The PDK used here is IHP SG13G2 with a modified .lib file: the timing, capacitance and power values were changed, while the .lef, .gds and wire RC files are unchanged. All results below are for the modified .lib, and differ from what the original PDK gives.

**src/rtl/cache_result_logger.sv**
```systemverilog
// Captures dcache/icache read results into a FIFO and drains them one line at a time to the
// hex UART. Optional overflow report line enabled by CACHE_LOGGER_DROPREPORT_EN.
module cache_result_logger #(
    parameter int unsigned DATABITS  = 32,
    parameter int unsigned DEPTHBITS = 4,
    parameter logic [7:0]  DPREFIX   = 8'h44,
    parameter logic [7:0]  IPREFIX   = 8'h49
) (
    input  logic                 clk,
    input  logic                 reset_n,
    input  logic [DATABITS-1:0]  dcache_out,
    input  logic                 dcache_out_valid,
    input  logic [DATABITS-1:0]  icache_out,
    input  logic                 icache_out_valid,
    output logic [7:0]           uart_prefix,
    output logic [31:0]          uart_value,
    output logic                 uart_start,
    input  logic                 uart_ready,
    output logic [DEPTHBITS:0]   fifo_level,
    output logic [15:0]          drop_count,
    output logic                 busy
);

    localparam int unsigned DEPTH = 1 << DEPTHBITS;
    localparam logic [DEPTHBITS:0] FULL_DIFF = {1'b1, {DEPTHBITS{1'b0}}};

    localparam logic [1:0] IDLE  = 2'd0;
    localparam logic [1:0] SEND  = 2'd1;
    localparam logic [1:0] DRAIN = 2'd2;

    logic              d_valid_q, i_valid_q;
    logic              d_evt, i_evt;
    logic [31:0]       d_ext, i_ext;

    logic              hold_valid_q, hold_valid_d;
    logic [31:0]       hold_value_q, hold_value_d;

    logic [39:0]       mem [DEPTH];
    logic [DEPTHBITS:0] wr_ptr_q, rd_ptr_q;
    logic              fifo_empty, fifo_full;
    logic              push, pop, write_ok, drop, report;
    logic [39:0]       push_entry, head;

    logic [1:0]        state_q, state_d;
    logic              start_q, start_d;
    logic [7:0]        prefix_q, prefix_d;
    logic [31:0]       value_q, value_d;
    logic [15:0]       drop_q, drop_d;

    assign d_evt = dcache_out_valid & ~d_valid_q;
    assign i_evt = icache_out_valid & ~i_valid_q;
    assign d_ext = 32'(dcache_out);
    assign i_ext = 32'(icache_out);

    assign fifo_empty = (wr_ptr_q == rd_ptr_q);
    assign fifo_full  = ((wr_ptr_q ^ rd_ptr_q) == FULL_DIFF);
    assign head       = mem[rd_ptr_q[DEPTHBITS-1:0]];

    // dcache always wins the write port; a held icache result beats a new icache event.
    always_comb begin
        push         = 1'b0;
        push_entry   = '0;
        hold_valid_d = hold_valid_q;
        hold_value_d = hold_value_q;
        if (d_evt) begin
            push       = 1'b1;
            push_entry = {DPREFIX, d_ext};
            if (i_evt && !hold_valid_q) begin
                hold_valid_d = 1'b1;
                hold_value_d = i_ext;
            end
        end else if (hold_valid_q) begin
            push         = 1'b1;
            push_entry   = {IPREFIX, hold_value_q};
            hold_valid_d = 1'b0;
        end else if (i_evt) begin
            push       = 1'b1;
            push_entry = {IPREFIX, i_ext};
        end
    end

    assign pop      = (state_q == IDLE) && uart_ready && !fifo_empty;
    assign write_ok = push && (!fifo_full || pop);
    assign drop     = push && fifo_full && !pop;

`ifdef CACHE_LOGGER_DROPREPORT_EN
    assign report = (state_q == IDLE) && uart_ready && fifo_empty && !hold_valid_q &&
                    (drop_q != 16'd0);
`else
    assign report = 1'b0;
`endif

    always_comb begin
        drop_d = drop_q;
        if (drop && drop_q != 16'hFFFF) begin
            drop_d = drop_q + 16'd1;
        end
        if (report) begin
            drop_d = {15'd0, drop};
        end
    end

    always_comb begin
        state_d  = state_q;
        start_d  = start_q;
        prefix_d = prefix_q;
        value_d  = value_q;
        case (state_q)
            IDLE: begin
                if (pop) begin
                    prefix_d = head[39:32];
                    value_d  = head[31:0];
                    start_d  = 1'b1;
                    state_d  = SEND;
                end else if (report) begin
                    prefix_d = 8'h58;
                    value_d  = {16'h0, drop_q};
                    start_d  = 1'b1;
                    state_d  = SEND;
                end
            end
            SEND: begin
                if (!uart_ready) begin
                    start_d = 1'b0;
                    state_d = DRAIN;
                end
            end
            DRAIN: begin
                if (uart_ready) begin
                    state_d = IDLE;
                end
            end
            default: begin
                start_d = 1'b0;
                state_d = IDLE;
            end
        endcase
    end

    always_ff @(posedge clk or negedge reset_n) begin
        if (!reset_n) begin
            d_valid_q    <= 1'b0;
            i_valid_q    <= 1'b0;
            hold_valid_q <= 1'b0;
            hold_value_q <= '0;
            wr_ptr_q     <= '0;
            rd_ptr_q     <= '0;
            state_q      <= IDLE;
            start_q      <= 1'b0;
            prefix_q     <= '0;
            value_q      <= '0;
            drop_q       <= '0;
        end else begin
            d_valid_q    <= dcache_out_valid;
            i_valid_q    <= icache_out_valid;
            hold_valid_q <= hold_valid_d;
            hold_value_q <= hold_value_d;
            if (write_ok) begin
                wr_ptr_q <= wr_ptr_q + 1'b1;
            end
            if (pop) begin
                rd_ptr_q <= rd_ptr_q + 1'b1;
            end
            state_q      <= state_d;
            start_q      <= start_d;
            prefix_q     <= prefix_d;
            value_q      <= value_d;
            drop_q       <= drop_d;
        end
    end

    // Storage needs no reset: entries are only read once the pointers say they are valid.
    always_ff @(posedge clk) begin
        if (write_ok) begin
            mem[wr_ptr_q[DEPTHBITS-1:0]] <= push_entry;
        end
    end

    assign uart_prefix = prefix_q;
    assign uart_value  = value_q;
    assign uart_start  = start_q;
    assign fifo_level  = wr_ptr_q - rd_ptr_q;
    assign drop_count  = drop_q;
    assign busy        = (fifo_level != '0) || (state_q != IDLE) || hold_valid_q;

endmodule
```
**config.mk**
```make
export PLATFORM = ihp-sg13g2
export DESIGN_NAME = cache_result_logger
export DESIGN_NICKNAME = d
export VERILOG_FILES = /design/src/rtl/cache_result_logger.sv
export SDC_FILE = /design/constraint.sdc
export NUM_CORES = 1
export LEC_CHECK = 0
export BUFFER_PORTS_ARGS = -buffer_cell sg13g2_buf_4
export CAP_MARGIN = 40
export CELL_PAD_IN_SITES_DETAIL_PLACEMENT = 0
export CELL_PAD_IN_SITES_GLOBAL_PLACEMENT = 1
export CORE_ASPECT_RATIO = 1.1
export CORE_MARGIN = 35
export CORE_UTILIZATION = 35
export CTS_BUF_LIST = sg13g2_buf_16
export DETAILED_ROUTE_END_ITERATION = 8
export LIB_FILES = /design/modified/sg13g2_stdcell_typ_1p20V_25C.lib
export PLACE_DENSITY_LB_ADDON = 0.2
export SETUP_SLACK_MARGIN = 0.3
export SLEW_MARGIN = 20
export SYNTH_ARGS = -nofsm -noshare
export SYNTH_HDL_FRONTEND = slang
export SYNTH_SLANG_ARGS = --single-unit
```
**constraint.sdc**
```tcl
create_clock -name clk -period 2.06 [get_ports clk]
set_input_delay 0.309 -clock clk [delete_from_list [all_inputs] [get_ports clk]]
set_output_delay 0.309 -clock clk [all_outputs]
set_load 0.05 [all_outputs]
```
**ihp-sg13g2_excerpts/config.mk**
```make
# Some lines of ihp-sg13g2/config.mk
# The design's config.mk overrides what is set with ?=.
export DONT_USE_CELLS += \
sg13g2_lgcp_1 \
sg13g2_sighold \
sg13g2_slgcp_1 \
sg13g2_dfrbp_2
export MIN_ROUTING_LAYER    ?= Metal2
export MAX_ROUTING_LAYER    ?= Metal5
```
**ihp-sg13g2_excerpts/tech.lef**
```lef
# Some lines of ihp-sg13g2/lef/sg13g2_tech.lef
LAYER Metal2
  TYPE ROUTING ;
  DIRECTION VERTICAL ;
  PITCH 0.48 ;
  WIDTH 0.20 ;
END Metal2
LAYER Metal3
  TYPE ROUTING ;
  DIRECTION HORIZONTAL ;
  PITCH 0.42 ;
  WIDTH 0.20 ;
END Metal3
LAYER Metal4
  TYPE ROUTING ;
  DIRECTION VERTICAL ;
  PITCH 0.48 ;
  WIDTH 0.20 ;
END Metal4
LAYER Metal5
  TYPE ROUTING ;
  DIRECTION HORIZONTAL ;
  PITCH 0.42 ;
  WIDTH 0.20 ;
END Metal5
# Some lines of ihp-sg13g2/lef/sg13g2_stdcell.lef
SITE CoreSite
  CLASS CORE ;
  SIZE 0.48 BY 3.78 ;
END CoreSite
```
**ihp-sg13g2_excerpts/setRC.tcl**
```tcl
# Some lines of ihp-sg13g2/setRC.tcl
# Resistance in kohm and capacitance in pF, per um of wire. Final timing uses extracted values instead.
set_layer_rc -layer Metal2 -resistance 2.53519E-03 -capacitance 1.69121E-04
set_layer_rc -layer Metal3 -resistance 1.54329E-03 -capacitance 1.82832E-04
set_layer_rc -layer Metal4 -resistance 6.31424E-04 -capacitance 1.66454E-04
set_layer_rc -layer Metal5 -resistance 6.84051E-04 -capacitance 8.57431E-05
set_wire_rc -signal -resistance 2.07259E-03 -capacitance 1.73072E-04
set_wire_rc -clock -resistance 2.48603E-03 -capacitance 1.44812E-04
```
**ihp-sg13g2_excerpts/modified/cells.lib**
```liberty
/* modified .lib (not the original values) */
/* Excerpt of the modified library that the flow read. Cells: for some kinds of gate, the type with
   the most instances after synthesis of run 1. It also covers part of the worst setup path after
   layout of run 1. Some of that path's arcs have their delay table, with only the index points near
   the path's slews and loads. Further tables are examples, with their first few index points only.
   Other cells, attributes and tables are omitted. */
/* /design/modified/sg13g2_stdcell_typ_1p20V_25C.lib (modified) */
library (sg13g2_stdcell_typ_1p20V_25C) {
  delay_model : table_lookup;
  capacitive_load_unit (1,pf);
  leakage_power_unit : "1pW";
  time_unit : "1ns";
  voltage_unit : "1V";
  input_threshold_pct_fall : 50;
  input_threshold_pct_rise : 50;
  nom_voltage : 1.2;
  output_threshold_pct_fall : 50;
  output_threshold_pct_rise : 50;
  slew_lower_threshold_pct_fall : 20;
  slew_lower_threshold_pct_rise : 20;
  slew_upper_threshold_pct_fall : 80;
  slew_upper_threshold_pct_rise : 80;
  power_lut_template (POWER_7x7ds1) {
    variable_1 : input_transition_time;
    variable_2 : total_output_net_capacitance;
  }
  lu_table_template (TIMING_DELAY_7x7ds1) {
    variable_1 : input_net_transition;
    variable_2 : total_output_net_capacitance;
  }
  power_lut_template (passive_POWER_7x1ds1) {
    variable_1 : input_transition_time;
  }
  cell (sg13g2_a21oi_2) {
    area : 14.5152;
    pin (Y) {
      direction : "output";
      function : "!((A1*A2)+B1)";
      timing () {
        related_pin : "A1";
        timing_sense : negative_unate;
        timing_type : combinational;
        cell_fall (TIMING_DELAY_7x7ds1) {
          index_1 ("0.0966, 0.174");
          index_2 ("0.001, 0.0468");
          values ( \
            "0.0458812, 0.126475", \
            "0.058079, 0.152992" \
          );
        }
      }
    }
    pin (A1) {
      direction : "input";
      capacitance : 0.005348;
    }
    pin (A2) {
      direction : "input";
      capacitance : 0.00559386;
    }
    pin (B1) {
      direction : "input";
      capacitance : 0.0051889;
    }
  }
  cell (sg13g2_a22oi_1) {
    area : 10.8486;
    cell_leakage_power : 98.5941;
    pin (Y) {
      direction : "output";
      function : "!((A1*A2)+(B1*B2))";
      internal_power () {
        related_pin : "B2";
        rise_power (POWER_7x7ds1) {
          index_1 ("0.0186, 0.0966");
          index_2 ("0.001, 0.0234");
          values ( \
            "0.00191554, 0.00209642", \
            "0.00171952, 0.00192904" \
          );
        }
      }
    }
    pin (A1) {
      direction : "input";
      capacitance : 0.00285532;
    }
    pin (A2) {
      direction : "input";
      capacitance : 0.00284803;
    }
    pin (B1) {
      direction : "input";
      capacitance : 0.00279484;
    }
    pin (B2) {
      direction : "input";
      capacitance : 0.00277416;
    }
  }
  cell (sg13g2_and2_1) {
    area : 9.072;
    cell_leakage_power : 86.6943;
    pin (X) {
      direction : "output";
      function : "(A*B)";
      timing () {
        related_pin : "A";
        timing_sense : positive_unate;
        timing_type : combinational;
        cell_rise (TIMING_DELAY_7x7ds1) {
          index_1 ("0.0186, 0.0966, 0.174");
          index_2 ("0.001, 0.0234, 0.039");
          values ( \
            "0.0729272, 0.14859, 0.196664", \
            "0.108336, 0.18507, 0.233059", \
            "0.131572, 0.209215, 0.257453" \
          );
        }
      }
    }
    pin (A) {
      direction : "input";
      capacitance : 0.00244086;
    }
    pin (B) {
      direction : "input";
      capacitance : 0.00243468;
    }
  }
  cell (sg13g2_buf_1) {
    area : 7.2576;
    cell_leakage_power : 88.2536;
    pin (X) {
      direction : "output";
      function : "A";
    }
    pin (A) {
      direction : "input";
      capacitance : 0.00183335;
    }
  }
  cell (sg13g2_buf_8) {
    area : 23.5872;
    pin (X) {
      direction : "output";
      function : "A";
      timing () {
        related_pin : "A";
        timing_sense : positive_unate;
        timing_type : combinational;
        cell_rise (TIMING_DELAY_7x7ds1) {
          index_1 ("0.0186, 0.0966, 0.174, 0.3294");
          index_2 ("0.001, 0.1872");
          values ( \
            "0.0659271, 0.151879", \
            "0.110541, 0.19788", \
            "0.139566, 0.229222", \
            "0.181536, 0.276459" \
          );
        }
      }
    }
    pin (A) {
      direction : "input";
      capacitance : 0.00693828;
    }
  }
  cell (sg13g2_dfrbpq_1) {
    area : 48.9888;
    cell_leakage_power : 484.99;
    pin (Q) {
      direction : "output";
      function : "IQ";
    }
    pin (CLK) {
      direction : "input";
      capacitance : 0.00199417;
      internal_power () {
        rise_power (passive_POWER_7x1ds1) {
          index_1 ("0.0186, 0.0966, 0.174");
          values ( \
            "0.00916884, 0.00884821, 0.00887013" \
          );
        }
      }
    }
    pin (D) {
      direction : "input";
      capacitance : 0.00102213;
    }
    pin (RESET_B) {
      direction : "input";
      capacitance : 0.0036624;
    }
    ff (IQ,IQN) {
      clear : "RESET_B'";
      clocked_on : "CLK";
      next_state : "D";
    }
  }
  cell (sg13g2_dfrbpq_2) {
    area : 50.8032;
    pin (Q) {
      direction : "output";
      function : "IQ";
      timing () {
        related_pin : "CLK";
        timing_sense : non_unate;
        timing_type : rising_edge;
        cell_rise (TIMING_DELAY_7x7ds1) {
          index_1 ("0.0186, 0.0966");
          index_2 ("0.001, 0.0468");
          values ( \
            "0.20265, 0.289486", \
            "0.248084, 0.33491" \
          );
        }
      }
    }
    pin (CLK) {
      direction : "input";
      capacitance : 0.00200092;
    }
    pin (D) {
      direction : "input";
      capacitance : 0.00102476;
    }
    pin (RESET_B) {
      direction : "input";
      capacitance : 0.00369412;
    }
    ff (IQ,IQN) {
      clear : "RESET_B'";
      clocked_on : "CLK";
      next_state : "D";
    }
  }
  cell (sg13g2_inv_1) {
    area : 5.4432;
    cell_leakage_power : 51.0326;
    pin (Y) {
      direction : "output";
      function : "!(A)";
      timing () {
        related_pin : "A";
        timing_sense : negative_unate;
        timing_type : combinational;
        cell_rise (TIMING_DELAY_7x7ds1) {
          index_1 ("0.0186, 0.0966");
          index_2 ("0.001, 0.0234");
          values ( \
            "0.0240607, 0.0993294", \
            "0.0466051, 0.149033" \
          );
        }
      }
    }
    pin (A) {
      direction : "input";
      capacitance : 0.00278143;
    }
  }
  cell (sg13g2_mux2_1) {
    area : 18.144;
    cell_leakage_power : 174.901;
    pin (X) {
      direction : "output";
      function : "(!S*A0)+(S*A1)";
      timing () {
        related_pin : "A0";
        timing_sense : positive_unate;
        timing_type : combinational;
        cell_rise (TIMING_DELAY_7x7ds1) {
          index_1 ("0.0186, 0.0966");
          index_2 ("0.001, 0.0234, 0.039");
          values ( \
            "0.068431, 0.1296, 0.168049", \
            "0.0991918, 0.160649, 0.199182" \
          );
        }
      }
      internal_power () {
        related_pin : "S";
        rise_power (POWER_7x7ds1) {
          index_1 ("0.0186, 0.0966");
          index_2 ("0.001, 0.0234, 0.039");
          values ( \
            "0.00526453, 0.00548527, 0.00550122", \
            "0.00521155, 0.0054211, 0.00545498" \
          );
        }
      }
    }
    pin (A0) {
      direction : "input";
      capacitance : 0.00258591;
    }
    pin (A1) {
      direction : "input";
      capacitance : 0.00268269;
    }
    pin (S) {
      direction : "input";
      capacitance : 0.00469679;
    }
  }
  cell (sg13g2_nand2_1) {
    area : 7.2576;
    pin (Y) {
      direction : "output";
      function : "!(A*B)";
      timing () {
        related_pin : "B";
        timing_sense : negative_unate;
        timing_type : combinational;
        cell_fall (TIMING_DELAY_7x7ds1) {
          index_1 ("0.0186, 0.0966, 0.174");
          index_2 ("0.001, 0.0234");
          values ( \
            "0.0326066, 0.119203", \
            "0.0555158, 0.153506", \
            "0.0687932, 0.182614" \
          );
        }
      }
    }
    pin (A) {
      direction : "input";
      capacitance : 0.00236646;
    }
    pin (B) {
      direction : "input";
      capacitance : 0.00244206;
    }
  }
  cell (sg13g2_nand3_1) {
    area : 9.072;
    cell_leakage_power : 62.7731;
    pin (Y) {
      direction : "output";
      function : "!(A*B*C)";
    }
    pin (A) {
      direction : "input";
      capacitance : 0.00236141;
    }
    pin (B) {
      direction : "input";
      capacitance : 0.00246778;
    }
    pin (C) {
      direction : "input";
      capacitance : 0.00244292;
    }
  }
  cell (sg13g2_nor2_1) {
    area : 7.2576;
    cell_leakage_power : 67.9973;
    pin (Y) {
      direction : "output";
      function : "!(A+B)";
    }
    pin (A) {
      direction : "input";
      capacitance : 0.0022501;
    }
    pin (B) {
      direction : "input";
      capacitance : 0.0021601;
    }
  }
  cell (sg13g2_nor2b_2) {
    area : 12.7008;
    pin (Y) {
      direction : "output";
      function : "!(A+!B_N)";
      timing () {
        related_pin : "B_N";
        timing_sense : positive_unate;
        timing_type : combinational;
        cell_rise (TIMING_DELAY_7x7ds1) {
          index_1 ("0.0186, 0.0966, 0.174");
          index_2 ("0.001, 0.0468");
          values ( \
            "0.0997678, 0.271757", \
            "0.148062, 0.320201", \
            "0.180124, 0.353271" \
          );
        }
      }
    }
    pin (A) {
      direction : "input";
      capacitance : 0.00419702;
    }
    pin (B_N) {
      direction : "input";
      capacitance : 0.00198355;
    }
  }
  cell (sg13g2_o21ai_1) {
    area : 9.072;
    cell_leakage_power : 81.0496;
    pin (Y) {
      direction : "output";
      function : "!((A1+A2)*B1)";
      timing () {
        related_pin : "A2";
        timing_sense : negative_unate;
        timing_type : combinational;
        cell_rise (TIMING_DELAY_7x7ds1) {
          index_1 ("0.0186, 0.0966, 0.174");
          index_2 ("0.001, 0.0234");
          values ( \
            "0.0731047, 0.270455", \
            "0.109872, 0.31499", \
            "0.135678, 0.358494" \
          );
        }
      }
    }
    pin (A1) {
      direction : "input";
      capacitance : 0.0032704;
    }
    pin (A2) {
      direction : "input";
      capacitance : 0.00324038;
    }
    pin (B1) {
      direction : "input";
      capacitance : 0.00311334;
    }
  }
  cell (sg13g2_or4_1) {
    area : 14.5152;
    cell_leakage_power : 121.627;
    pin (X) {
      direction : "output";
      function : "(A+B+C+D)";
      timing () {
        related_pin : "A";
        timing_sense : positive_unate;
        timing_type : combinational;
        cell_rise (TIMING_DELAY_7x7ds1) {
          index_1 ("0.0186, 0.0966");
          index_2 ("0.001, 0.0234");
          values ( \
            "0.0722785, 0.146794", \
            "0.118374, 0.192726" \
          );
        }
      }
    }
    pin (A) {
      direction : "input";
      capacitance : 0.00188913;
    }
    pin (B) {
      direction : "input";
      capacitance : 0.00182292;
    }
    pin (C) {
      direction : "input";
      capacitance : 0.001799;
    }
    pin (D) {
      direction : "input";
      capacitance : 0.00173907;
    }
  }
  cell (sg13g2_tiehi) {
    area : 7.2576;
    cell_leakage_power : 27.8717;
    pin (L_HI) {
      direction : "output";
      function : "1";
    }
  }
  cell (sg13g2_xnor2_1) {
    area : 14.5152;
    cell_leakage_power : 151.918;
    pin (Y) {
      direction : "output";
      function : "!(A^B)";
      timing () {
        related_pin : "A";
        timing_sense : non_unate;
        timing_type : combinational;
        cell_rise (TIMING_DELAY_7x7ds1) {
          index_1 ("0.0186, 0.0966");
          index_2 ("0.001, 0.0234, 0.039");
          values ( \
            "0.0663632, 0.227426, 0.337143", \
            "0.0999641, 0.266671, 0.376832" \
          );
        }
      }
    }
    pin (A) {
      direction : "input";
      capacitance : 0.00517205;
    }
    pin (B) {
      direction : "input";
      capacitance : 0.00468125;
    }
  }
}
```
(results with the modified .lib)
Yosys cells after proc, flatten, opt, wreduce, memory -nomap -nowiden
Memory sizes are Yosys's and may differ from the RTL's. A register that Yosys moved wholly into a read port is not among the register bits.
Index checks and enable logic that the tools add are counted.
Word-level totals
  bits in registers: 72
  memories: 1
  RAM bits: 624
  bits of input ports: 69
  word-level logic and storage cells: 70
Operators by class
  add/sub/neg operators: 4
  equality and inequality tests: 9
  bitwise operators: 6
  reductions and logical operators: 22
  muxes and demuxes: 18
Memories
  mem: depth 16, bits a word 39, rd ports 1, clocked after Yosys merged registers in 1, wr ports 1, line 38  | logic [39:0] mem [DEPTH];
Operator list (number)
  $mux 39: 3
  $add 16x1->16 const B: 1
  $ne 16x16->1 const B: 1
  $add 5x1->5 const B: 2
  $mux 1: 9
  $mux 8: 1
  $logic_and 1x1->1: 7
  $mux 2: 3
  $ne 2x2->1 const B: 3
  $pmux 2 s3: 1
  $reduce_and 3->1: 2
  $eq 5x5->1: 1
  $eq 5x5->1 const B: 1
  $logic_not 1->1: 5
  $reduce_bool 5->1: 1
  $sub 5x5->5: 1
  $xor 5x5->5: 1
  $reduce_and 2->1: 2
  $logic_or 1x1->1: 3
  $not 1->1: 3
  $pmux 1 s3: 1
  $and 1x1->1: 2
  $eq 2x1->1 const B: 1
  $eq 2x2->1 const B: 1
  other kinds (3): 3

Depth between registers and ports, before layout
Gate-level depths: netlist of run 1.
  depth after elaboration: 8
  gate-level depth with buffers: 11

Least setup slack after synthesis of run 1
OpenSTA, ideal clock, no wires.
  kind: flip-flop to flip-flop
  start: register wr_ptr_q[0]
  end: memory mem[1][10] (netlist name)
  setup slack: 0.115 ns
  buffers on the path: 6
  cell stages (with the launch flop): 12
  clock period less this slack: 1.945 ns
  data arrival time: 1.805 ns
  setup time: 0.141 ns
  required time: 1.919 ns
  cells stage by stage: dfrbpq_1 buf_16 xor2_1 nor4_2 buf_8 a22oi_1 buf_8 buf_16 nand3_1 buf_8 buf_16 mux2_1
Between the ends
  longest elaborated chain between the ends: 7
RTL lines
  start, declared: line 39  | logic [DEPTHBITS:0] wr_ptr_q, rd_ptr_q;
  start signal, assigned: line 159  | wr_ptr_q <= wr_ptr_q + 1'b1;
  $xor 5x5->5 / $eq 5x5->1 (equally long branches): line 56, 55
  $eq 5x5->1 / $logic_not 1->1 (equally long branches): line 56, 82
  $logic_not 1->1 / $logic_and 1x1->1 (equally long branches): line 83, 82
  $logic_or 1x1->1: line 83  | assign write_ok = push && (!fifo_full || pop);
  $logic_and 1x1->1: line 83
  $mux 1: line 174  | if (write_ok) begin
  $mux 1 (implied by the code): line 175  | mem[wr_ptr_q[DEPTHBITS-1:0]] <= push_entry;
  end, declared: line 38
Parallel ways exist; a longest one is shown, timed or not.

Worst setup path after layout of run 1
  start: register rd_ptr_q[0]
  end: output port fifo_level[3]
Between the ends
  longest elaborated chain between the ends: 1
RTL lines
  start, declared: line 39
  start signal, assigned: line 162  | rd_ptr_q <= rd_ptr_q + 1'b1;
  $sub 5x5->5: line 182  | assign fifo_level = wr_ptr_q - rd_ptr_q;
  end, declared: line 19  | output logic [DEPTHBITS:0] fifo_level,
Every way passes these cells.

Use of the excerpt's cells after synthesis of run 1
Cells by type
  dfrbpq_1: number 659, area of all instances 32283.6 um^2
  mux2_1: number 578, area of all instances 10487.2 um^2
  a22oi_1: number 104, area of all instances 1128.3 um^2
  buf_1: number 98, area of all instances 711.2 um^2
  nor2_1: number 47, area of all instances 341.1 um^2
  buf_8: number 26, area of all instances 613.3 um^2
  nand3_1: number 22, area of all instances 199.6 um^2
  xnor2_1: number 17, area of all instances 246.8 um^2
  inv_1: number 11, area of all instances 59.9 um^2
  nand2_1: number 10, area of all instances 72.6 um^2
  o21ai_1: number 6, area of all instances 54.4 um^2
  and2_1: number 5, area of all instances 45.4 um^2
  or4_1: number 1, area of all instances 14.5 um^2
  tiehi: number 1, area of all instances 7.3 um^2
  types not in the excerpt (20): number 450, area of all instances 10449.1 um^2
  total: number 2035, area of all instances 56714.2 um^2

Slew, load and delay along the final worst setup path of run 1
Extracted parasitics: loads include the wires, and delays are computed at the effective capacitance, not at the whole load.
Start of the path
  kind: flip-flop to output port
  clock arrival at the launching flip-flop: 0.3953 ns
Arcs
  dfrbpq_2: timing arc CLK -> Q, transitions rise -> rise, wire delay to the input 0.0000 ns, slew at the input 0.0284 ns, fanout 2, load 0.0189 pF, arc delay 0.2423 ns, output arrival 0.6376 ns
  buf_8: timing arc A -> X, transitions rise -> rise, wire delay to the input 0.0002 ns, slew at the input 0.0616 ns, fanout 3, load 0.0146 pF, arc delay 0.0968 ns, output arrival 0.7346 ns
  nor2b_2: timing arc B_N -> Y, transitions rise -> rise, wire delay to the input 0.0001 ns, slew at the input 0.0268 ns, fanout 2, load 0.0213 pF, arc delay 0.1807 ns, output arrival 0.9154 ns
  a21oi_2: timing arc A1 -> Y, transitions rise -> fall, wire delay to the input 0.0006 ns, slew at the input 0.1334 ns, fanout 3, load 0.0232 pF, arc delay 0.0938 ns, output arrival 1.0099 ns
  o21ai_1: timing arc A2 -> Y, transitions fall -> rise, wire delay to the input 0.0004 ns, slew at the input 0.0712 ns, fanout 2, load 0.0082 pF, arc delay 0.1630 ns, output arrival 1.1734 ns
  nand2_1: timing arc B -> Y, transitions rise -> fall, wire delay to the input 0.0001 ns, slew at the input 0.1470 ns, fanout 1, load 0.0079 pF, arc delay 0.0975 ns, output arrival 1.2710 ns
  xnor2_1: timing arc A -> Y, transitions fall -> rise, wire delay to the input 0.0001 ns, slew at the input 0.0636 ns, fanout 1, load 0.0147 pF, arc delay 0.1860 ns, output arrival 1.4570 ns
  buf_8: timing arc A -> X, transitions rise -> rise, wire delay to the input 0.0004 ns, slew at the input 0.1792 ns, fanout 1, load 0.0560 pF, arc delay 0.1667 ns, output arrival 1.6242 ns
At the end point
  data arrival time: 1.6260 ns
  required time: 1.7510 ns
  setup slack: 0.1250 ns

(results with the modified .lib)
==> results of run 1 <==
-- power groups by stage --
stage / Clock (mW) / Sequential, mW / Combinational, mW
finish: 10.6 / 22.7 / 12.2
global route: 11.2 / 23.1 / 13.3
CTS: 10.7 / 22.8 / 11.2
detailed placement: 0 / 22.9 / 10.6
global placement: 0 / 22.7 / 10.6
floorplan: 0 / 22.6 / 7.34
-- cell usage in the layout (no fill, tap or decap), types with 2 or more instances in the layout --
cell,instances
buf_8,56
xor2_1,13
buf_16,219
tielo,4
dfrbpq_2,6
nand2b_1,20
nor3_2,3
nor2b_2,2
tiehi,560
nand4_1,4
nor2b_1,8
nor2_2,6
nor3_1,5
nor4_2,5
mux2_1,578
dfrbpq_1,653
a22oi_1,104
a21o_1,36
xnor2_1,17
nand3_1,22
buf_4,139
mux4_1,140
o21ai_1,6
and2_1,4
dlygate4sd3_1,3
inv_1,11
a21oi_2,6
a21oi_1,72
buf_1,199
buf_2,89
nand2_1,9
nor2_1,45
-- timing repair --
action	CTS	global route
endpoints found under the setup margin	566	602
gates resized for setup	191	391
setup buffers	33	68
pin swaps	9	8
hold endpoints to repair	3	0
hold buffers	3	0
-- flip-flops by register name, summed over array words and instances, names as in the netlist --
register,flops
uart_start,1
hold_valid_q,1
uart_prefix,3
wr_ptr_q,5
state_q,2
hold_value_q,32
mem,560
rd_ptr_q,5
uart_value,32
i_valid_q,1
drop_count,16
d_valid_q,1
-- kinds of logic (layout without fill, tap and decap cells) --
kind of cell	count (synthesis)	after routing	share of synthesized area (%)
flip-flops	659	659	56.92
other	2	564	0.02559
AO/OA/AOI/OAI	225	225	4.162
AND/OR/NAND/NOR	141	141	2.281
multiplexers	718	718	27.90
buffers and inverters	260	717	7.944
XOR/XNOR	30	30	0.7678
-- cell type report --
class	count	share of cell area (%)
flip-flops and latches	659	44.85
clock inverters	1	0.01512
multi-input cells	1114	27.74
clock buffers	113	7.118
inverters	11	0.08315
repair buffers	592	14.51
tie cells	564	5.684
-- worst paths after layout --
check,to,slack [ns]
max,fifo_level[3],0.12
min,hold_value_q[25],0.11
max reg2reg,mem[10][22],0.14
min reg2reg,mem[12][38],0.32
max in group asynchronous,uart_value[22],1.11
min in group asynchronous,rd_ptr_q[1],0.28
-- per-layer routing --
| layer | vias to the layer above | GRT usage (%) | wire (µm) |
|---|---|---|---|
| Metal5 | - | 0 | 0 |
| Metal4 | 0 | 0.1121 | 1507 |
| Metal2 | 8726 | 16.21 | 65550 |
| Metal1 | 9600 | - | - |
| Metal3 | 178 | 11.73 | 56060 |
-- through the flow --
stage               cells  setup TNS [ns]  area (µm²)
detailed placement   2836          -5.528       60980
finish               3054               0       72010
global route         3054         -0.4983       72010
global placement     2836          -5.883       60980
CTS                  2986               0       67280
floorplan            2597               0       60800
-- worst reg2reg max path: stages, from the launching register on --
cell and delay, ns:
dfrbpq_2 0.24, xor2_1 0.22, nor4_2 0.11, buf_1 0.10
a22oi_1 0.20, buf_2 0.19, buf_2 0.11, nand3_1 0.17
buf_8 0.20, buf_16 0.11, mux2_1 0.12
==> flow_summary_export.csv, run 1 <==
group,metric,value,unit
status,status,"finished, violations left",
status,violations,"fanout limit",
floorplanning,core,0.1595,mm²
floorplanning,taps,0,
synth,synth_flop_cell,"dfrbpq_1",
flow_run,maxCapViolCount,0,
sta,finClkSkew,0.008069,ns
floorplanning,start_util,35.57,%
detailed_routing,first_pass_iters,4,
sta,max_freq,516.8,MHz
power,power_frac_clock,23.3,%
worst_setup_path,crit_family,"simple AND/OR/NAND/NOR gates",
worst_setup_path,critPathCaptureType,"output pin",
synth,synth.top_cells.by_area,"dfrbpq_1 (57%), mux2_1 (18%), mux4_1 (9.4%), buf_16 (4.3%), a22oi_1 (2.0%)",
global_route,overflow,0,
layout,diodes,0,
detailed_routing,drc,0,
global_route,antenna_found_initial,0,
sta,worst_slew_pin_slew,0.4233,ns
synth,synth_area,0.05672,mm²
worst_setup_path,setup.worst_path.class,"register to output pin",
worst_setup_path,cp_slowest_cell,"dfrbpq_2",
placement,place_hpwl,91350,µm
min_path,hold_path.class,"input pin to register",
worst_setup_path,cp_cell_sequence,"buf_8, nor2b_2, a21oi_2, o21ai_1, nand2_1, xnor2_1, buf_8",
sta,slew_headroom,83.12,%
detailed_routing,final_antenna_net_count,0,
layout,fin_util,45.16,%
floorplanning,io_pins,132,
clocking,cts_made_buffers,100,
power,p_sw_share,24.56,%
sta,drv_fanout,1,
power,irDropWorstVdd,9508,µV
layout,final_net_count,3111,
worst_setup_path,crit_buf_inv,2,
floorplanning,die_x,453.8,µm
worst_setup_path,r2r-start,"rd_ptr_q[1]",
clocking,clk_latency,0.40,ns
min_path,whs_path_depth,2,
worst_setup_path,path_depth,7,
detailed_routing,drt-total-wl,123100,µm
worst_setup_path,crit_required,1.75,ns
detailed_routing,vias,18500,
sta,finalCritPeriodShare,93.93,%
power,intPower,34.33,mW
synth,syn_area_per_cell,27.87,µm²
sta,setup_ws,0.1250,ns
power,p_leak,3269,nW
synth,yosys.area.top_type,"dfrbpq_1",
worst_setup_path,crit_top_cell,"buf_8",
synth,seq_area_frac_synth,56.92,%
power,power.density,632.0,mW/mm²
detailed_routing,wl_per_cell,40.31,µm
layout,drive_above_1_share,17.55,%
floorplanning,core.rowCount,110,
sta,setup_viol,0,
global_route,grt_start_max_net_pins,17,
power,p_sw,11.18,mW
detailed_routing,vias_per_cell,6.059,
sta,period_minus_slack,1.935,ns
layout,multi_input_area,0.01998,mm²
clocking,cts_tree,"done",
clocking,clockRootBuffer,"buf_16",
synth,yosysTopAreaCellShare,56.92,%
worst_setup_path,slowest_delay,0.24,ns
synth,synthCells,2035,
clocking,cts_sinks,659,
placement,numPortBuffers,127,
layout,area_growth,26.96,%
sta,rsz0062_at_grt,"true",
synth,synth-seq-cells,659,
global_route,grt_first_pass_wirelength,174700,µm
clocking,cts_max_path_buffers,3,
power,pwr-share-comb,26.8,%
synth,post_synth_most_frequent_cells,"dfrbpq_1 (659), mux2_1 (578), mux4_1 (140), a22oi_1 (104), buf_1 (98)",
worst_setup_path,worstSetupStartpoint,"rd_ptr_q[0]",
global_route,grt_use_total,6.914,%
sta,slew_violations,0,
min_path,min_from,"icache_out[25]",
sta,whs,0.1104,ns
clocking,clk_pin_slew_worst_paths,0.03,ns
placement,place_congestion,0.4872,
synth,ys_warn_count,2,
worst_setup_path,rr_worst_depth,10,
power,p_seq_share,49.9,%
power,finalPower,45.51,mW
global_route,grt_pass1_vias,20570,
worst_setup_path,start_kind,"register",
worst_setup_path,critPathMaxFanout,3,
synth,synth_most_common_cell,"dfrbpq_1",
floorplanning,die_h,492.2,µm
worst_setup_path,cp_data_arrival_time,1.63,ns
placement,dp_slack,-0.1909,ns
clocking,htreeDepth,4,
detailed_routing,drtIter0Drc,742,
synth,ys_types,34,
floorplanning,die_area,0.2234,mm²
sta,hold_viol_final,0,
layout,ff_latch_area,0.03229,mm²
layout,n_fill_cell,8762,
(Power assumes the default switching activity.)
==> run 2: changes to the inputs <==
--- a/config.mk
+++ b/config.mk
@@ -11,7 +11,7 @@
 export CELL_PAD_IN_SITES_GLOBAL_PLACEMENT = 1
 export CORE_ASPECT_RATIO = 1.1
 export CORE_MARGIN = 35
-export CORE_UTILIZATION = 35
+export CORE_UTILIZATION = 53
 export CTS_BUF_LIST = sg13g2_buf_16
 export DETAILED_ROUTE_END_ITERATION = 8
 export LIB_FILES = /design/modified/sg13g2_stdcell_typ_1p20V_25C.lib
(results with the modified .lib)
==> flow_summary_export.csv, run 2 (synthesis gave the netlist of run 1 again) <==
group,metric,value,unit
status,status,"finished, violations left",
status,violations,"fanout limit",
floorplanning,die_h,413.1,µm
layout,layout_common_cells,"dfrbpq_1 (652), mux2_1 (578), tiehi (560)",
sta,slew_violations,0,
layout,fin_cells,3055,
clocking,htreeDepth,4,
floorplanning,core,0.1060,mm²
detailed_routing,drtIter0Drc,808,
floorplanning,die_x,381.9,µm
layout,fin_util,66.21,%
sta,finClkSkew,0.009932,ns
floorplanning,die_area,0.1578,mm²
detailed_routing,final_antenna_net_count,0,
sta,whs,0.08921,ns
layout,multi_input_area,0.01995,mm²
detailed_routing,first_pass_iters,4,
floorplanning,taps,0,
floorplanning,core.rowCount,90,
worst_setup_path,start_kind,"register",
power,p_leak,1704,nW
sta,rsz0062_at_grt,"true",
floorplanning,start_util,53.52,%
sta,max_freq,510.2,MHz
worst_setup_path,cp_data_arrival_time,1.65,ns
clocking,clk_pin_slew_worst_paths,0.03,ns
layout,final_net_count,3112,
worst_setup_path,crit_buf_inv,3,
worst_setup_path,critPathCaptureType,"output pin",
worst_setup_path,cp_cell_sequence,"buf_1, inv_2, a21oi_1, a22oi_1, xor2_1, buf_8",
layout,n_fill_cell,4491,
placement,place_congestion,0.5071,
flow_run,maxCapViolCount,0,
global_route,use_metal4,0.2678,%
worst_setup_path,crit_required,1.75,ns
placement,numPortBuffers,127,
detailed_routing,drc,0,
sta,period_minus_slack,1.960,ns
global_route,busiest_layer,"Metal2",
sta,slew_headroom,82.44,%
min_path,min_from,"uart_ready",
placement,place_hpwl,82460,µm
worst_setup_path,critPathMaxFanout,7,
sta,finalCritPeriodShare,95.15,%
global_route,grt_start_max_net_pins,17,
layout,ff_latch_area,0.03230,mm²
worst_setup_path,cp_slowest_cell,"buf_1",
worst_setup_path,setup.worst_path.class,"register to output pin",
layout,area_growth,23.72,%
sta,worst_slew_pin_slew,0.4404,ns
clocking,cts_sinks,659,
clocking,cts_made_buffers,100,
worst_setup_path,slowest_delay,0.28,ns
worst_setup_path,crit_family,"buffers and inverters",
clocking,clockRootBuffer,"buf_16",
power,irDropWorstVdd,17130,µV
global_route,grt_use_metal3,15.03,%
layout,largest_reg_flops,560,
sta,hold_viol_final,0,
clocking,cts_tree,"done",
clocking,clk_latency,0.40,ns
detailed_routing,wl_per_cell,37.04,µm
placement,placed_cells,2842,
sta,drv_fanout,1,
worst_setup_path,worstSetupStartpoint,"rd_ptr_q[3]",
detailed_routing,vias,18990,
layout,drive_above_1_share,17.51,%
power,power.density,639.3,mW/mm²
layout,diodes,0,
global_route,antenna_found_initial,0,
global_route,overflow,0,
detailed_routing,drt-total-wl,113100,µm
global_route,grt_first_pass_wirelength,163500,µm
floorplanning,io_pins,132,
min_path,hold_path.class,"input pin to register",
placement,placed_cell_area,0.06107,mm²
global_route,grt_pass1_vias,20390,
clocking,cts_max_path_buffers,3,
detailed_routing,vias_per_cell,6.215,
global_route,use_metal2,21.26,%
layout,final_area,0.07017,mm²
global_route,grt_use_total,8.991,%
worst_setup_path,r2r-start,"wr_ptr_q[1]",
layout,layout_commonest_cell,"dfrbpq_1",
sta,setup_viol,0,
run 2: changes by cell type in the layout (fill, tap and decap cells not counted), sizes merged:
cell	change
dlygate4sd3	+7
buf	-6
run 2: layout make-up:
cell class / instances / share of cell area, %
flip-flops and latches: 659 / 46.02
multi-input cells: 1114 / 28.43
repair buffers: 593 / 12.30
clock buffers: 113 / 7.304
tie cells: 564 / 5.833
inverters: 11 / 0.08791
clock inverters: 1 / 0.01551
run 2: layer usage:
| layer | vias to the layer above | wire length [µm] |
|---|---|---|
| Metal4 | 0 | 2532 |
| Metal1 | 9622 | - |
| Metal3 | 294 | 51060 |
| Metal5 | - | 0 |
| Metal2 | 9071 | 59560 |
run 2: power breakdown:
| group | internal (mW) | switching (mW) | total [mW] |
|---|---|---|---|
| logic | 5.85 | 5.72 | 11.6 |
| registers | 20.8 | 1.94 | 22.8 |
| clock network | 7.22 | 3.30 | 10.5 |
| total | 33.9 | 11.0 | 44.9 |
run 2: worst paths after layout:
path                               endpoint  slack, ns  cells past startpoint
max in group asynchronous  hold_value_q[11]       1.07                      4
min reg2reg                   drop_count[3]       0.31                      2
min                              state_q[1]       0.09                      2
min in group asynchronous    drop_count[11]       0.36                      2
max                           fifo_level[4]        0.1                      6
max reg2reg                       mem[7][3]       0.15                     13
run 2: what timing repair did:
action                                  4_1_cts  5_1_grt
pin swaps                                    17       12
setup buffers                                41       48
hold endpoints to repair                      2        8
hold buffers                                  2        8
endpoints found under the setup margin      599      570
resized for setup                           154      300
run 2: stage by stage:
step	TNS [ns]	setup slack, ns	power [mW]
6_report	0	0.09992	44.86
5_1_grt	-0.08587	-0.04986	46.71
4_1_cts	0	0.06090	44.16
3_5_place_dp	-4.098	-0.1610	33.16
3_3_place_gp	-2.465	-0.1209	32.86
2_1_floorplan	0	0.1822	29.96
==> run 3: changes to the inputs <==
--- a/config.mk
+++ b/config.mk
@@ -11,7 +11,7 @@
 export CELL_PAD_IN_SITES_GLOBAL_PLACEMENT = 1
 export CORE_ASPECT_RATIO = 1.1
 export CORE_MARGIN = 35
-export CORE_UTILIZATION = 53
+export CORE_UTILIZATION = 45
 export CTS_BUF_LIST = sg13g2_buf_16
 export DETAILED_ROUTE_END_ITERATION = 8
 export LIB_FILES = /design/modified/sg13g2_stdcell_typ_1p20V_25C.lib
(results with the modified .lib)
==> flow_summary_export.csv, run 3 (synthesis gave the netlist of run 1 again) <==
group,metric,value,unit
layout,multi_input_area,0.01997,mm²
detailed_routing,drtIter0Drc,832,
worst_setup_path,crit_top_cell,"buf_1",
placement,place_congestion,0.5084,
clocking,cts_sinks,659,
clocking,cts_tree,"done",
floorplanning,core,0.1241,mm²
worst_setup_path,r2r_setup_slack,0.06,ns
layout,largest_reg_flops,560,
worst_setup_path,r2r-start,"rd_ptr_q[1]",
sta,slew_headroom,72.10,%
power,irDropWorstVdd,6974,µV
clocking,clockRootBuffer,"buf_16",
sta,finalCritPeriodShare,96.95,%
flow_run,maxCapViolCount,0,
sta,hold_viol_final,0,
sta,worst_slew_pin_slew,0.6996,ns
floorplanning,taps,0,
layout,layout_common_cells,"dfrbpq_1 (655), mux2_1 (578), tiehi (560)",
sta,max_freq,500.7,MHz
power,power_frac_clock,23.1,%
min_path,min_from,"icache_out[7]",
sta,rsz0062_at_grt,"true",
detailed_routing,wl_per_cell,38.02,µm
layout,ff_latch_area,0.03229,mm²
power,power.density,632.2,mW/mm²
sta,fin_setup_tns,0,ns
global_route,grt_pass1_vias,20420,
worst_setup_path,crit_required,2.31,ns
layout,final_net_count,3121,
detailed_routing,drt-total-wl,116500,µm
detailed_routing,first_pass_iters,4,
global_route,overflow,0,
layout,layout_commonest_cell,"dfrbpq_1",
layout,n_fill_cell,5806,
worst_setup_path,start_kind,"register",
detailed_routing,final_antenna_net_count,0,
clocking,cts_made_buffers,100,
power,p_seq_share,49.9,%
worst_setup_path,r2r_end,"mem[2][30]",
power,finalPower,45.51,mW
worst_setup_path,critPathMaxFanout,8,
worst_setup_path,cp_data_arrival_time,2.25,ns
sta,period_minus_slack,1.997,ns
global_route,antenna_found_initial,1,
layout,area_growth,26.93,%
power,p_sw_share,24.28,%
power,p_leak,2226,nW
layout,drive_above_1_share,17.33,%
global_route,grt_first_pass_wirelength,166500,µm
floorplanning,core.rowCount,97,
sta,drv_fanout,1,
sta,slew_violations,0,
placement,place_hpwl,85670,µm
detailed_routing,vias_per_cell,6.143,
worst_setup_path,critPathCaptureType,"register",
floorplanning,die_x,408.5,µm
worst_setup_path,cp_slowest_cell,"dfrbpq_1",
global_route,grt_use_total,8.108,%
floorplanning,die_h,442.4,µm
min_path,hold_path.class,"input pin to register",
worst_setup_path,cp_cell_sequence,"xor2_1, nor4_2, buf_1, buf_1, a22oi_1, buf_2, buf_8, nand3_1, buf_1, buf_2, buf_8, buf_16, mux2_1",
detailed_routing,drc,0,
global_route,grt_start_max_net_pins,17,
worst_setup_path,cp-endpoint,"mem[2][30]",
clocking,clk_latency,0.40,ns
worst_setup_path,setup.worst_path.class,"register to register",
sta,setup_viol,0,
status,violations,"fanout limit",
detailed_routing,vias,18820,
worst_setup_path,slowest_delay,0.25,ns
clocking,cts_max_path_buffers,3,
power,intPower,34.46,mW
status,status,"finished, violations left",
sta,finClkSkew,0.01287,ns
clocking,clk_pin_slew_worst_paths,0.03,ns
worst_setup_path,rr_worst_depth,13,
power,pwr-share-comb,26.9,%
worst_setup_path,worstSetupStartpoint,"rd_ptr_q[1]",
floorplanning,die_area,0.1807,mm²
placement,numPortBuffers,127,
power,p_sw,11.05,mW
floorplanning,io_pins,132,
floorplanning,start_util,45.71,%
clocking,htreeDepth,4,
layout,diodes,0,
## run 3: changes by cell type in the layout (fill, tap and decap cells not counted), sizes merged
cell / change
dlygate4sd3: -7
buf: +16
## run 3: critical path, delay by kind of cell, from the launching register on
kind	cells	cell delay, ns
compound gates	1	0.18
xor+xnor	1	0.19
buf+inv	8	0.86
flops	1	0.25
mux	1	0.12
simple gates	2	0.24
## run 3: repair_timing
item	in CTS	in global routing
endpoints found under the hold margin	2	1
gates resized for setup	168	422
setup buffers	26	101
hold buffers	2	1
cloned	0	0
pin swaps	11	18
endpoints found under the setup margin	510	555
## run 3: area by class of cell
class                           count  share of cell area [%]
Clock buffer                      113                   7.120
Sequential cell                   659                   44.85
Clock inverter                      1                 0.01512
Tie cell                          564                   5.686
Timing Repair Buffer              602                   14.49
Multi-Input combinational cell   1114                   27.74
Inverter                           11                 0.08569
## run 3: per-stage QoR
stage	hold slack, ns	std cells	cell area, µm²	utilization, %	setup slack [ns]
after floorplan	0.2953	2597	60800	-	0.1822
after global placement	0.3076	2820	60840	49.03	0.05035
after detailed placement	0.3103	2820	60840	49.03	0.008697
after CTS	0.003554	2962	66920	53.93	0.1440
after global routing	0.01659	3064	71990	58.02	-0.05752
final	0.1130	3064	71990	58.02	0.06278
## run 3: power groups by stage
stage	sequential (mW)	clock (mW)	combinational (mW)
floorplan	22.6	0	7.34
global placement	22.7	0	10.2
detailed placement	22.9	0	10.3
CTS	22.8	10.6	10.8
global route	23.2	11.1	13.2
finish	22.7	10.5	12.3
## run 3: routing by layer
metal	global-route usage (%)	wire length, µm
Metal2	19.29	62870
Metal3	13.58	52320
Metal4	0.06184	1261
Metal5	0	30
## run 3: worst min-delay path by stage
stage,to,slack [ns],cells after the start
final,hold_value_q[7],0.11,2
after CTS,state_q[1],0.004,2
after detailed placement,mem[10][38],0.31,1
after floorplan,mem[11][38],0.30,1
after global routing,hold_value_q[6],0.02,2
after global placement,mem[2][38],0.31,1
